$ cat src/rtl/serial_pattern_tx_pkg.sv
// serial_pattern_tx_pkg: states, defaults and copy length for serial_pattern_tx (SERIAL_PATTERN_TX_PARITY_EN adds a parity bit per copy).
package serial_pattern_tx_pkg;
  typedef enum logic [1:0] {S_IDLE, S_SHIFT, S_GAP} state_e;
  localparam int DEF_WIDTH = 8;
  localparam int DEF_CNT_W = 4;
  localparam int DEF_GAP = 2;
  function automatic int copy_len(input int w);
`ifdef SERIAL_PATTERN_TX_PARITY_EN
    return w + 1;
`else
    return w;
`endif
  endfunction
endpackage

$ cat src/rtl/serial_pattern_tx_piso_shreg.sv
// piso_shreg: parallel-load, shift-left register with zero fill; msb is the serial output.
module piso_shreg #(
  parameter int W = 8
) (
  input  logic         clk,
  input  logic         rst,
  input  logic         load_i,
  input  logic         shift_i,
  input  logic [W-1:0] d_i,
  output logic         msb_o
);
  logic [W-1:0] sr_q;
  always_ff @(posedge clk)
    sr_q <= rst ? '0 : load_i ? d_i : shift_i ? {sr_q[W-2:0], 1'b0} : sr_q;
  assign msb_o = sr_q[W-1];
endmodule

$ cat src/rtl/serial_pattern_tx.sv
// serial_pattern_tx: sends a pattern MSB first N times with GAP idle cycles between copies, then pulses done.
// SERIAL_PATTERN_TX_PARITY_EN appends the even parity of the pattern to every copy.
module serial_pattern_tx import serial_pattern_tx_pkg::*; #(
  parameter int WIDTH = DEF_WIDTH,
  parameter int CNT_W = DEF_CNT_W,
  parameter int GAP   = DEF_GAP
) (
  input  logic             clk,
  input  logic             rst,
  input  logic             start_valid,
  output logic             start_ready,
  input  logic [WIDTH-1:0] pattern,
  input  logic [CNT_W-1:0] repeat_i,
  output logic             out,
  output logic             out_valid,
  output logic             busy,
  output logic             done
);
  localparam int LEN = copy_len(WIDTH);
  localparam int CW  = $clog2((LEN > GAP ? LEN : GAP) + 1);
  state_e state_q, state_d;
  logic [CW-1:0] cnt_q, cnt_d;
  logic [CNT_W-1:0] rep_q, rep_d;
  logic [WIDTH-1:0] pat_q, pat_d, pat_src;
  logic [LEN-1:0] load_val;
  logic accept, load, shift, done_q, done_d, out_valid_q;
  assign start_ready = (state_q == S_IDLE) && !rst;
  assign accept = start_valid && start_ready;
  assign pat_src = accept ? pattern : pat_q;
`ifdef SERIAL_PATTERN_TX_PARITY_EN
  assign load_val = {pat_src, ^pat_src};
`else
  assign load_val = pat_src;
`endif
  // rep_q counts copies still to send, including the one in flight
  always_comb begin
    state_d = state_q;
    cnt_d = cnt_q;
    rep_d = rep_q;
    pat_d = pat_q;
    load = 1'b0;
    shift = 1'b0;
    done_d = 1'b0;
    case (state_q)
      S_IDLE: if (accept) begin
        state_d = S_SHIFT;
        cnt_d = '0;
        rep_d = (repeat_i == '0) ? CNT_W'(1) : repeat_i;
        pat_d = pattern;
        load = 1'b1;
      end
      S_SHIFT: begin
        shift = 1'b1;
        cnt_d = cnt_q + CW'(1);
        if (cnt_q == CW'(LEN - 1)) begin
          cnt_d = '0;
          if (rep_q == CNT_W'(1)) begin
            state_d = S_IDLE;
            done_d = 1'b1;
          end else begin
            rep_d = rep_q - CNT_W'(1);
            if (GAP == 0) load = 1'b1;
            else state_d = S_GAP;
          end
        end
      end
      S_GAP: begin
        cnt_d = cnt_q + CW'(1);
        if (cnt_q == CW'(GAP - 1)) begin
          state_d = S_SHIFT;
          cnt_d = '0;
          load = 1'b1;
        end
      end
      default: state_d = S_IDLE;
    endcase
  end
  always_ff @(posedge clk) begin
    state_q <= rst ? S_IDLE : state_d;
    cnt_q <= rst ? '0 : cnt_d;
    rep_q <= rst ? '0 : rep_d;
    pat_q <= rst ? '0 : pat_d;
    done_q <= rst ? 1'b0 : done_d;
    out_valid_q <= rst ? 1'b0 : (state_d == S_SHIFT);
  end
  // the register empties itself by the end of a copy, so out idles at 0
  piso_shreg #(.W(LEN)) u_sr (
    .clk(clk), .rst(rst), .load_i(load), .shift_i(shift), .d_i(load_val), .msb_o(out)
  );
  assign out_valid = out_valid_q;
  assign busy = state_q != S_IDLE;
  assign done = done_q;
endmodule

$ cat config.mk
export PLATFORM = ihp-sg13g2
export DESIGN_NAME = serial_pattern_tx
export DESIGN_NICKNAME = d
export VERILOG_FILES = /design/src/rtl/serial_pattern_tx_pkg.sv /design/src/rtl/serial_pattern_tx_piso_shreg.sv /design/src/rtl/serial_pattern_tx.sv
export SDC_FILE = /design/constraint.sdc
export NUM_CORES = 1
export LEC_CHECK = 0
export BUFFER_PORTS_ARGS = -buffer_cell sg13g2_buf_2
export CAP_MARGIN = 30
export CORE_MARGIN = 22
export CORE_UTILIZATION = 40
export CTS_CLUSTER_SIZE = 6
export DETAILED_ROUTE_END_ITERATION = 6
export SYNTH_ARGS = -nofsm -noshare
export SYNTH_HDL_FRONTEND = slang
export SYNTH_SLANG_ARGS = --single-unit
$ cat constraint.sdc
create_clock -name clk -period 1.22 [get_ports clk]
set_input_delay 0.061 -clock clk [delete_from_list [all_inputs] [get_ports clk]]
set_output_delay 0.061 -clock clk [all_outputs]
set_load 0.02 [all_outputs]
==> qor.yml, run 1 <==
outcome:
  status: "finished clean"
global_route:
  grt_pass1_wl_microns: 7890
  grt.busiest_layer: "Metal2"
  grt_max_degree: 9
  antenna_found_initial: 0
  grt-ovfl-total: 0
  metal3_usage_pct: 7.96
  grt_usage_pct: 4.43
  metal2_usage_pct: 9.99
  grt_pass1_vias: 1370
  use_metal4_pct: 0
cts:
  h-tree-depth: 2
  numCtsBuffers: 5
  cts.clk_slew.worst_paths_ns: 0.05
  insertion_delay_ns: 0.20
  clockRootBuffer: "buf_4"
  cts_tree: "built"
  holdBufCountCts: 0
  cts_max_path_buffers: 2
  cts_sinks: 27
die:
  initial_core_util_pct: 41.5
  rows: 21
  ios: 20
  coreArea_sq_um: 6520
  die_x_microns: 126
  die_area_sq_um: 15900
  nWellTaps: 0
  chipHeight_microns: 126
synth:
  synthSimpleGateAreaFrac_pct: 25.4
  synth_xor_area_share_pct: 0
  yosysUniqueCellTypes: 29
  yosysWarnings: 1
  ys_dominant_reg_cell: "dfrbpq_1"
  syn_inst: 173
  netlist_area_sq_um: 2700
  synth-compound-area-share_pct: 18.1
  synth_comb_area_leader: "simple AND/OR/NAND/NOR gates"
  synth.area.mux_share_pct: 2.68
  ys_seq_elements: 27
  syn_area_per_cell_sq_um: 15.6
  seq_area_frac_synth_pct: 48.9
placement:
  dp_hpwl_microns: 3740
  dpl_cell_area_sq_um: 3100
  port_buffers: 19
  gp_congestion: 0.492
setup_path:
  ff2ff_setup_slack_ns: 0.11
  path_cells: "buf_1 > nand2b_1 > nor4_1 > a21o_1 > o21ai_1 > o21ai_1"
  cp_max_fo: 6
  critPathSlowestCell: "dfrbpq_1"
  crit_top_cell: "o21ai_1"
  required_ns: 1.30
  crit_type: "reg2reg"
  start_kind: "register"
  cp-end-kind: "register"
  worst_path_largest_cell_delay_ns: 0.23
  r2r_cells: 6
  arrival_ns: 1.18
routing:
  drtIter0Drc: 91
  drtAntennaViolNets: 0
  routed_via_density: 5.46
  dr.pass1.iters: 4
  drt_wl_total_microns: 4840
  drc_errors: 0
  avgRoutedWirePerCell_microns: 20.7
  vias: 1277
pwr:
  clkPwrFrac_pct: 19.0
  p_sw_share_pct: 17.2
  peakVddDrop_uv: 3360
  powerDensity_nw_per_um2: 561
  power_leakage_uw: 0.216
  combPwrFrac_pct: 9.8
  seqPwrFrac_pct: 71.3
  intPower_uw: 1480
  p_switching_uw: 309
job:
  max_cap_violations: 0
timing:
  drv_slew: 0
  whs_ns: 0.0351
  final_hold_viol_count: 0
  finalCriticalPeriod_ns: 1.11
  clock.fmax_mhz: 901
  setup-tns-final_ns: 0
  rsz0062_at_grt: "false"
  finalCritPeriodShare_pct: 90.9
  skew_ns: 0.00663
  drv_fanout: 0
  slew_headroom_pct: 90.8
  setup_viol_count_final: 0
  tightest_slew_ns: 0.232
layout:
  layout-drive-gt1-share_pct: 15.4
  multi_input_area_sq_um: 1250
  ff_latch_area_sq_um: 1320
  syn2layout_area_growth_pct: 18.3
  nets: 250
  diodes: 0
  fin_area_sq_um: 3200
  fillers: 404
worst_hold_path:
  whs_path_depth: 3
  hp-class: "in2reg"
[state kept, by name (all words and copies together), names as in the netlist]
| register | cells |
|---|---|
| state_q | 1 |
| rep_q | 4 |
| u_sr.sr_q | 8 |
| done | 1 |
| out_valid | 1 |
| pat_q | 8 |
| cnt_q | 4 |
[Yosys cell counts (all sizes together) (4+ instances only)]
cell / n / area [sq um]
a221oi: 5 / 72.6
nand3: 4 / 36.3
nor3: 6 / 61.7
inv: 11 / 59.9
mux2: 4 / 72.6
or2: 4 / 38.1
dfrbpq: 27 / 1320
and2: 7 / 63.5
nand2: 18 / 131
buf: 6 / 67.1
o21ai: 21 / 191
a21oi: 17 / 154
nand2b: 10 / 102
nor2: 15 / 120
nor4: 6 / 76.2
[placed cells by master (no fill, tap or decap)]
master / synthesis / layout
a221oi_1: 5 / 5
nand2_1: 18 / 18
o21ai_1: 21 / 21
nor4_2: 1 / 1
nor4_1: 5 / 5
buf_1: 4 / 13
nor2b_1: 2 / 2
or2_2: 1 / 1
nand3_1: 4 / 4
nor3_1: 5 / 5
nor2_2: 3 / 3
or2_1: 3 / 3
nor2_1: 12 / 12
nand2b_1: 8 / 8
a21o_1: 3 / 3
or4_1: 1 / 1
nor3_2: 1 / 1
and3_1: 1 / 1
nor2b_2: 1 / 1
dfrbpq_1: 27 / 27
a22oi_1: 3 / 3
a21oi_1: 17 / 17
nand2b_2: 2 / 2
buf_4: 1 / 5
mux2_1: 4 / 4
and2_1: 7 / 7
buf_2: 0 / 22
tiehi: 1 / 27
inv_1: 11 / 12
[critical path, delay by kind of cell, from the launching register on]
| family | cells | cell delay (ns) |
|---|---|---|
| compound gates | 3 | 0.30 |
| buf+inv | 1 | 0.12 |
| simple gates | 2 | 0.34 |
| flops | 1 | 0.23 |
[logic make-up after synthesis]
family,Yosys count
AOI/OAI and AO/OA,49
buffers and inverters,17
DFF,27
muxes,4
other,1
and+or+nand+nor,75
[path summary, 6_finish.rpt]
path,from,end
min reg2reg,u_sr.sr_q[7]$_SDFFE_PP0P_,u_sr.sr_q[7]$_SDFFE_PP0P_
min,pattern[1],pat_q[1]$_SDFFE_PP0P_
max reg2reg,state_q[1]$_SDFF_PP0_,rep_q[1]$_SDFFE_PP0P_
max,state_q[1]$_SDFF_PP0_,rep_q[1]$_SDFFE_PP0P_
[metal layers]
metal	part of all wire (%)	routed length [microns]
Metal4	1.4	70
Metal3	49	2350
Metal2	50	2420
Metal5	0	0
[cell type report]
| class | instances | share of cell area, % |
|---|---|---|
| flip-flops and latches | 27 | 41.4 |
| multi-input cells | 128 | 39.0 |
| tie cells | 27 | 6.13 |
| clock buffers | 5 | 2.27 |
| inverters | 11 | 1.87 |
| repair buffers | 35 | 9.19 |
| clock inverters | 1 | 0.170 |
[stage by stage]
step / util, % / cells / power (uW) / setup slack [ns]
after floorplan: - / 199 / 1410 / 0.173
after global placement: 47.6 / 226 / 1470 / 0.0504
after detailed placement: 47.6 / 226 / 1470 / 0.0169
after CTS: 48.9 / 233 / 1810 / 0.0511
after global routing: 49.1 / 234 / 1870 / 0.0304
final: 49.1 / 234 / 1790 / 0.110
[power groups by stage]
stage	registers [uW]	logic [uW]	clock network, uW
after floorplan	1290	122	0
after global placement	1290	174	0
after detailed placement	1290	173	0
after CTS	1280	174	360
after global routing	1280	197	390
final	1280	175	340
[what timing repair did]
item | in CTS | in global routing
endpoints found under the setup margin | 3 | 5
gates resized for setup | 0 | 1
setup buffers | 1 | 1
hold endpoints to repair | 0 | 0
pin swaps | 1 | 0
Note: power is estimated with default switching activity, not from simulation.
==> run 2, diff against run 1 <==
--- a/config.mk
+++ b/config.mk
@@ -11,6 +11,7 @@
 export CORE_UTILIZATION = 40
 export CTS_CLUSTER_SIZE = 6
 export DETAILED_ROUTE_END_ITERATION = 6
+export SKIP_CTS_REPAIR_TIMING = 1
 export SYNTH_ARGS = -nofsm -noshare
 export SYNTH_HDL_FRONTEND = slang
 export SYNTH_SLANG_ARGS = --single-unit
==> constraint.sdc (replaced) <==
create_clock -name clk -period 1.2 [get_ports clk]
set_input_delay 0.06 -clock clk [delete_from_list [all_inputs] [get_ports clk]]
set_output_delay 0.06 -clock clk [all_outputs]
set_load 0.02 [all_outputs]
==> run 2 against run 1 <==
Compared with the run above: cell count fell by 1.7%; clock skew about the same; clock power up 3%; core utilization shrank 0.47 points; setup slack got worse by 0.0059 ns; design area shrank 0.96%; die area is the same; via count is 1.9% higher; largest power group unchanged; routed wire length decreased by 0.50%; non-clock buffer count down 4; critical path depth did not move; combinational power about the same.
==> qor.yml, run 2 (synthesis gave the netlist of run 1 again) <==
outcome:
  status: "finished clean"
timing:
  clock.fmax_mhz: 913
  setup_viol_count_final: 0
  skew_ns: 0.00704
  drv_fanout: 0
  fin_ws_ns: 0.104
  setup-tns-final_ns: 0
  finalCritPeriodShare_pct: 91.3
  whs_ns: 0.0420
  slew_headroom_pct: 91.6
  drv_slew: 0
  final_hold_viol_count: 0
  rsz0062_at_grt: "false"
  tightest_slew_ns: 0.211
  finalCriticalPeriod_ns: 1.10
cts:
  h-tree-depth: 2
  cts_sinks: 27
  clockRootBuffer: "buf_4"
  cts_tree: "built"
  cts.clk_slew.worst_paths_ns: 0.05
  cts_max_path_buffers: 2
  insertion_delay_ns: 0.20
  numCtsBuffers: 5
setup_path:
  cp-end-kind: "register"
  required_ns: 1.27
  start_kind: "register"
  arrival_ns: 1.17
  cp_max_fo: 8
  crit_type: "reg2reg"
placement:
  dp_slack_ns: 0.0796
  gp_congestion: 0.493
  dp_hpwl_microns: 3770
  port_buffers: 19
pwr:
  peakVddDrop_uv: 5480
  power_leakage_uw: 0.219
  powerDensity_nw_per_um2: 577
die:
  coreArea_sq_um: 6520
  ios: 20
  die_x_microns: 126
  nWellTaps: 0
  die_area_sq_um: 15900
  initial_core_util_pct: 41.5
  chipHeight_microns: 126
  rows: 21
layout:
  mostFrequentLayoutCells: "tiehi (27), dfrbpq_1 (26), o21ai_1 (21), buf_2 (20), nand2_1 (18)"
  fillers: 399
  reg_top3: "pat_q (8), u_sr.sr_q (8)"
  diodes: 0
  layout-drive-gt1-share_pct: 15.2
  final_common_cell: "tiehi"
  nets: 246
  syn2layout_area_growth_pct: 17.1
global_route:
  grt_pass1_vias: 1398
  grt_usage_pct: 4.42
  antenna_found_initial: 0
  grt-ovfl-total: 0
  grt_max_degree: 9
  grt_pass1_wl_microns: 7970
routing:
  routed_via_density: 5.66
  dr.pass1.iters: 4
  drtAntennaViolNets: 0
  drt_wl_total_microns: 4820
  drtIter0Drc: 55
  avgRoutedWirePerCell_microns: 20.9
  vias: 1301
  drc_errors: 0
worst_hold_path:
  hp-class: "in2reg"
job:
  max_cap_violations: 0
run 2: cell types whose count changed in the layout (fill, tap and decap cells not counted):
cell	before	now
buf_1	13	11
buf_2	22	20
dfrbpq_2	0	1
dfrbpq_1	27	26
run 2: area by class of cell:
type / count / area (sq um) / area share, %
multi-input cells: 128 / 1250 / 39.4
clock inverters: 1 / 5.44 / 0.172
inverters: 11 / 59.9 / 1.89
repair buffers: 31 / 261 / 8.25
clock buffers: 5 / 72.6 / 2.29
flip-flops and latches: 27 / 1320 / 41.8
tie cells: 27 / 196 / 6.19
run 2: path summary, 6_finish.rpt:
check	startpoint	endpoint	slack (ns)	cells after the start
worst max-delay path	out_valid$_SDFF_PP0_	u_sr.sr_q[0]$_SDFFE_PP0P_	0.10	6
worst min-delay path	pattern[1]	pat_q[1]$_SDFFE_PP0P_	0.04	3
worst max register to register	out_valid$_SDFF_PP0_	u_sr.sr_q[0]$_SDFFE_PP0P_	0.10	6
worst min register to register	pat_q[2]$_SDFFE_PP0P_	pat_q[2]$_SDFFE_PP0P_	0.30	2
run 2: through the flow:
stage,cells,cell area (sq um),power (uW),util (%)
floorplan,199,2890,1440,-
global placement,223,3080,1490,47.2
detailed placement,223,3080,1490,47.2
CTS,229,3160,1840,48.4
global route,230,3170,1890,48.6
finish,230,3170,1830,48.6
run 2: critical path, cell delays in order, from the launching register on:
cell      delay [ns]
dfrbpq_1        0.24
nand2b_2        0.19
nor4_2          0.19
buf_2           0.14
or2_2           0.09
a22oi_1         0.07
nor2_1          0.06
run 2: power by group:
part / total (uW) / internal [uW] / switching [uW]
clock network: 351 / 157 / 194
registers: 1300 / 1270 / 22.9
logic: 177 / 74.8 / 102
total: 1830 / 1510 / 319
run 2: per-layer routing:
metal   up-vias  GRT usage, %  routed length [microns]
Metal1      712             -                        -
Metal2      575          10.1                     2480
Metal3       12          7.85                     2260
Metal4        2             0                       52
Metal5        -             0                       16
==> run 3, diff against run 2 <==
--- a/config.mk
+++ b/config.mk
@@ -11,7 +11,9 @@
 export CORE_UTILIZATION = 40
 export CTS_CLUSTER_SIZE = 6
 export DETAILED_ROUTE_END_ITERATION = 6
+export SETUP_SLACK_MARGIN = 0.5
 export SKIP_CTS_REPAIR_TIMING = 1
+export SLEW_MARGIN = 15
 export SYNTH_ARGS = -nofsm -noshare
 export SYNTH_HDL_FRONTEND = slang
 export SYNTH_SLANG_ARGS = --single-unit
==> run 3 against run 2 <==
Compared with the run above: non-clock buffer count rose by 16; die area unchanged; core utilization rose by 5.7 points; register-to-register slack improved by 0.06 ns; critical path type unchanged; largest cell class is now multi-input gates; largest power group unchanged.
==> qor.yml, run 3 (synthesis gave the netlist of run 1 again) <==
worst_hold_path:
  holdPathEnd: "pat_q[4]$_SDFFE_PP0P_"
  hp-class: "in2reg"
  worstHoldStart: "pattern[4]"
  whs_path_depth: 3
routing:
  vias: 1388
  routed_via_density: 5.60
  drc_errors: 0
  drtAntennaViolNets: 0
  dr.pass1.iters: 4
  drtIter0Drc: 74
  avgRoutedWirePerCell_microns: 21.0
  drt_wl_total_microns: 5200
die:
  die_x_microns: 126
  rows: 21
  initial_core_util_pct: 41.5
  nWellTaps: 0
  coreArea_sq_um: 6520
  chipHeight_microns: 126
  die_area_sq_um: 15900
  ios: 20
timing:
  skew_ns: 0.00690
  clock.fmax_mhz: 970
  tightest_slew_ns: 0.205
  final_hold_viol_count: 0
  rsz0062_at_grt: "true"
  setup_viol_count_final: 0
  finalCritPeriodShare_pct: 86.0
  whs_ns: 0.0383
  slew_headroom_pct: 91.8
  drv_fanout: 0
  setup-tns-final_ns: 0
  drv_slew: 0
  finalCriticalPeriod_ns: 1.03
setup_path:
  critPathSlowestCell: "dfrbpq_2"
  worstReg2RegStart: "state_q[1]$_SDFF_PP0_"
  crit_buf_inv: 1
  crit_type: "reg2reg"
  ff2ff_setup_slack_ns: 0.17
  path_cells: "or2_1 > nor2_2 > buf_2 > mux2_1 > a22oi_1 > nor2_1"
  arrival_ns: 1.11
  worst_path_largest_cell_delay_ns: 0.24
  rr_endpoint: "u_sr.sr_q[0]$_SDFFE_PP0P_"
  cp_max_fo: 8
  required_ns: 1.28
  r2r_cells: 6
  cpLargestDelayFamily: "simple AND/OR/NAND/NOR gates"
  start_kind: "register"
  cp-end-kind: "register"
cts:
  clockRootBuffer: "buf_4"
  cts_sinks: 27
  h-tree-depth: 2
  insertion_delay_ns: 0.20
  cts_tree: "built"
  numCtsBuffers: 5
  cts_max_path_buffers: 2
  cts.clk_slew.worst_paths_ns: 0.05
global_route:
  grt-ovfl-total: 0
  antenna_found_initial: 0
  grt_pass1_wl_microns: 7830
  grt_usage_pct: 4.39
  grt_max_degree: 9
  grt_pass1_vias: 1358
placement:
  dp_hpwl_microns: 3730
  gp_congestion: 0.477
  port_buffers: 19
pwr:
  p_total_uw: 1900
  peakVddDrop_uv: 7820
  power_leakage_uw: 0.203
  powerDensity_nw_per_um2: 538
layout:
  fillers: 377
  syn2layout_area_growth_pct: 30.9
  nets: 262
  layout-drive-gt1-share_pct: 28.6
  reg_top3: "pat_q (8), u_sr.sr_q (8)"
  final_common_cell: "tiehi"
  mostFrequentLayoutCells: "tiehi (27), buf_2 (23), o21ai_1 (21), buf_1 (21), dfrbpq_1 (20)"
  diodes: 0
job:
  max_cap_violations: 0
outcome:
  status: "finished clean"
## run 3: worst max path at each step
stage	start	endpoint	slack [ns]	depth (start not counted)
4_1_cts	cnt_q[0]$_SDFFE_PP0P_	u_sr.sr_q[1]$_SDFFE_PP0P_	0.08	4
3_5_place_dp	cnt_q[0]$_SDFFE_PP0P_	u_sr.sr_q[3]$_SDFFE_PP0P_	0.10	4
5_1_grt	out_valid$_SDFF_PP0_	u_sr.sr_q[7]$_SDFFE_PP0P_	0.12	6
2_1_floorplan	out_valid$_SDFF_PP0_	u_sr.sr_q[7]$_SDFFE_PP0P_	0.20	6
6_report	state_q[1]$_SDFF_PP0_	u_sr.sr_q[0]$_SDFFE_PP0P_	0.17	6
3_3_place_gp	cnt_q[0]$_SDFFE_PP0P_	u_sr.sr_q[3]$_SDFFE_PP0P_	0.12	4
## run 3: final cells by class
class / instances / area, sq um / share of cell area (%)
Clock buffer: 7 / 87.1 / 2.46
Clock inverter: 1 / 5.44 / 0.154
Inverter: 11 / 59.9 / 1.69
Multi-Input combinational cell: 128 / 1360 / 38.3
Sequential cell: 27 / 1340 / 37.7
Tie cell: 27 / 196 / 5.54
Timing Repair Buffer: 47 / 499 / 14.1
## run 3: where the power goes
group	total [uW]	switching (uW)	internal (uW)
logic	225	118	107
registers	1300	24.4	1280
clock network	379	203	176
total	1900	345	1560
## run 3: per-stage QoR
| step | setup slack [ns] | util, % | std cells | area, sq um |
|---|---|---|---|---|
| final | 0.169 | 54.3 | 248 | 3540 |
| after global routing | 0.120 | 54.3 | 248 | 3540 |
| after CTS | 0.0774 | 48.9 | 229 | 3190 |
| after detailed placement | 0.105 | 47.5 | 221 | 3090 |
| after global placement | 0.115 | 47.5 | 221 | 3090 |
| after floorplan | 0.204 | - | 199 | 2950 |
## run 3: worst reg2reg max path: stages (launching register included)
cell and delay (ns):
dfrbpq_2 0.24, or2_1 0.15, nor2_2 0.12, buf_2 0.12, mux2_1 0.17, a22oi_1 0.08, nor2_1 0.04
## run 3: metal layers
layer / routed length [microns] / share of wire, % / track usage, % / vias up
Metal1: - / - / - / 739
Metal2: 2720 / 52 / 10.8 / 623
Metal3: 2290 / 44 / 7.20 / 26
Metal4: 187 / 3.6 / 0 / 0
Metal5: 0 / 0 / 0 / -
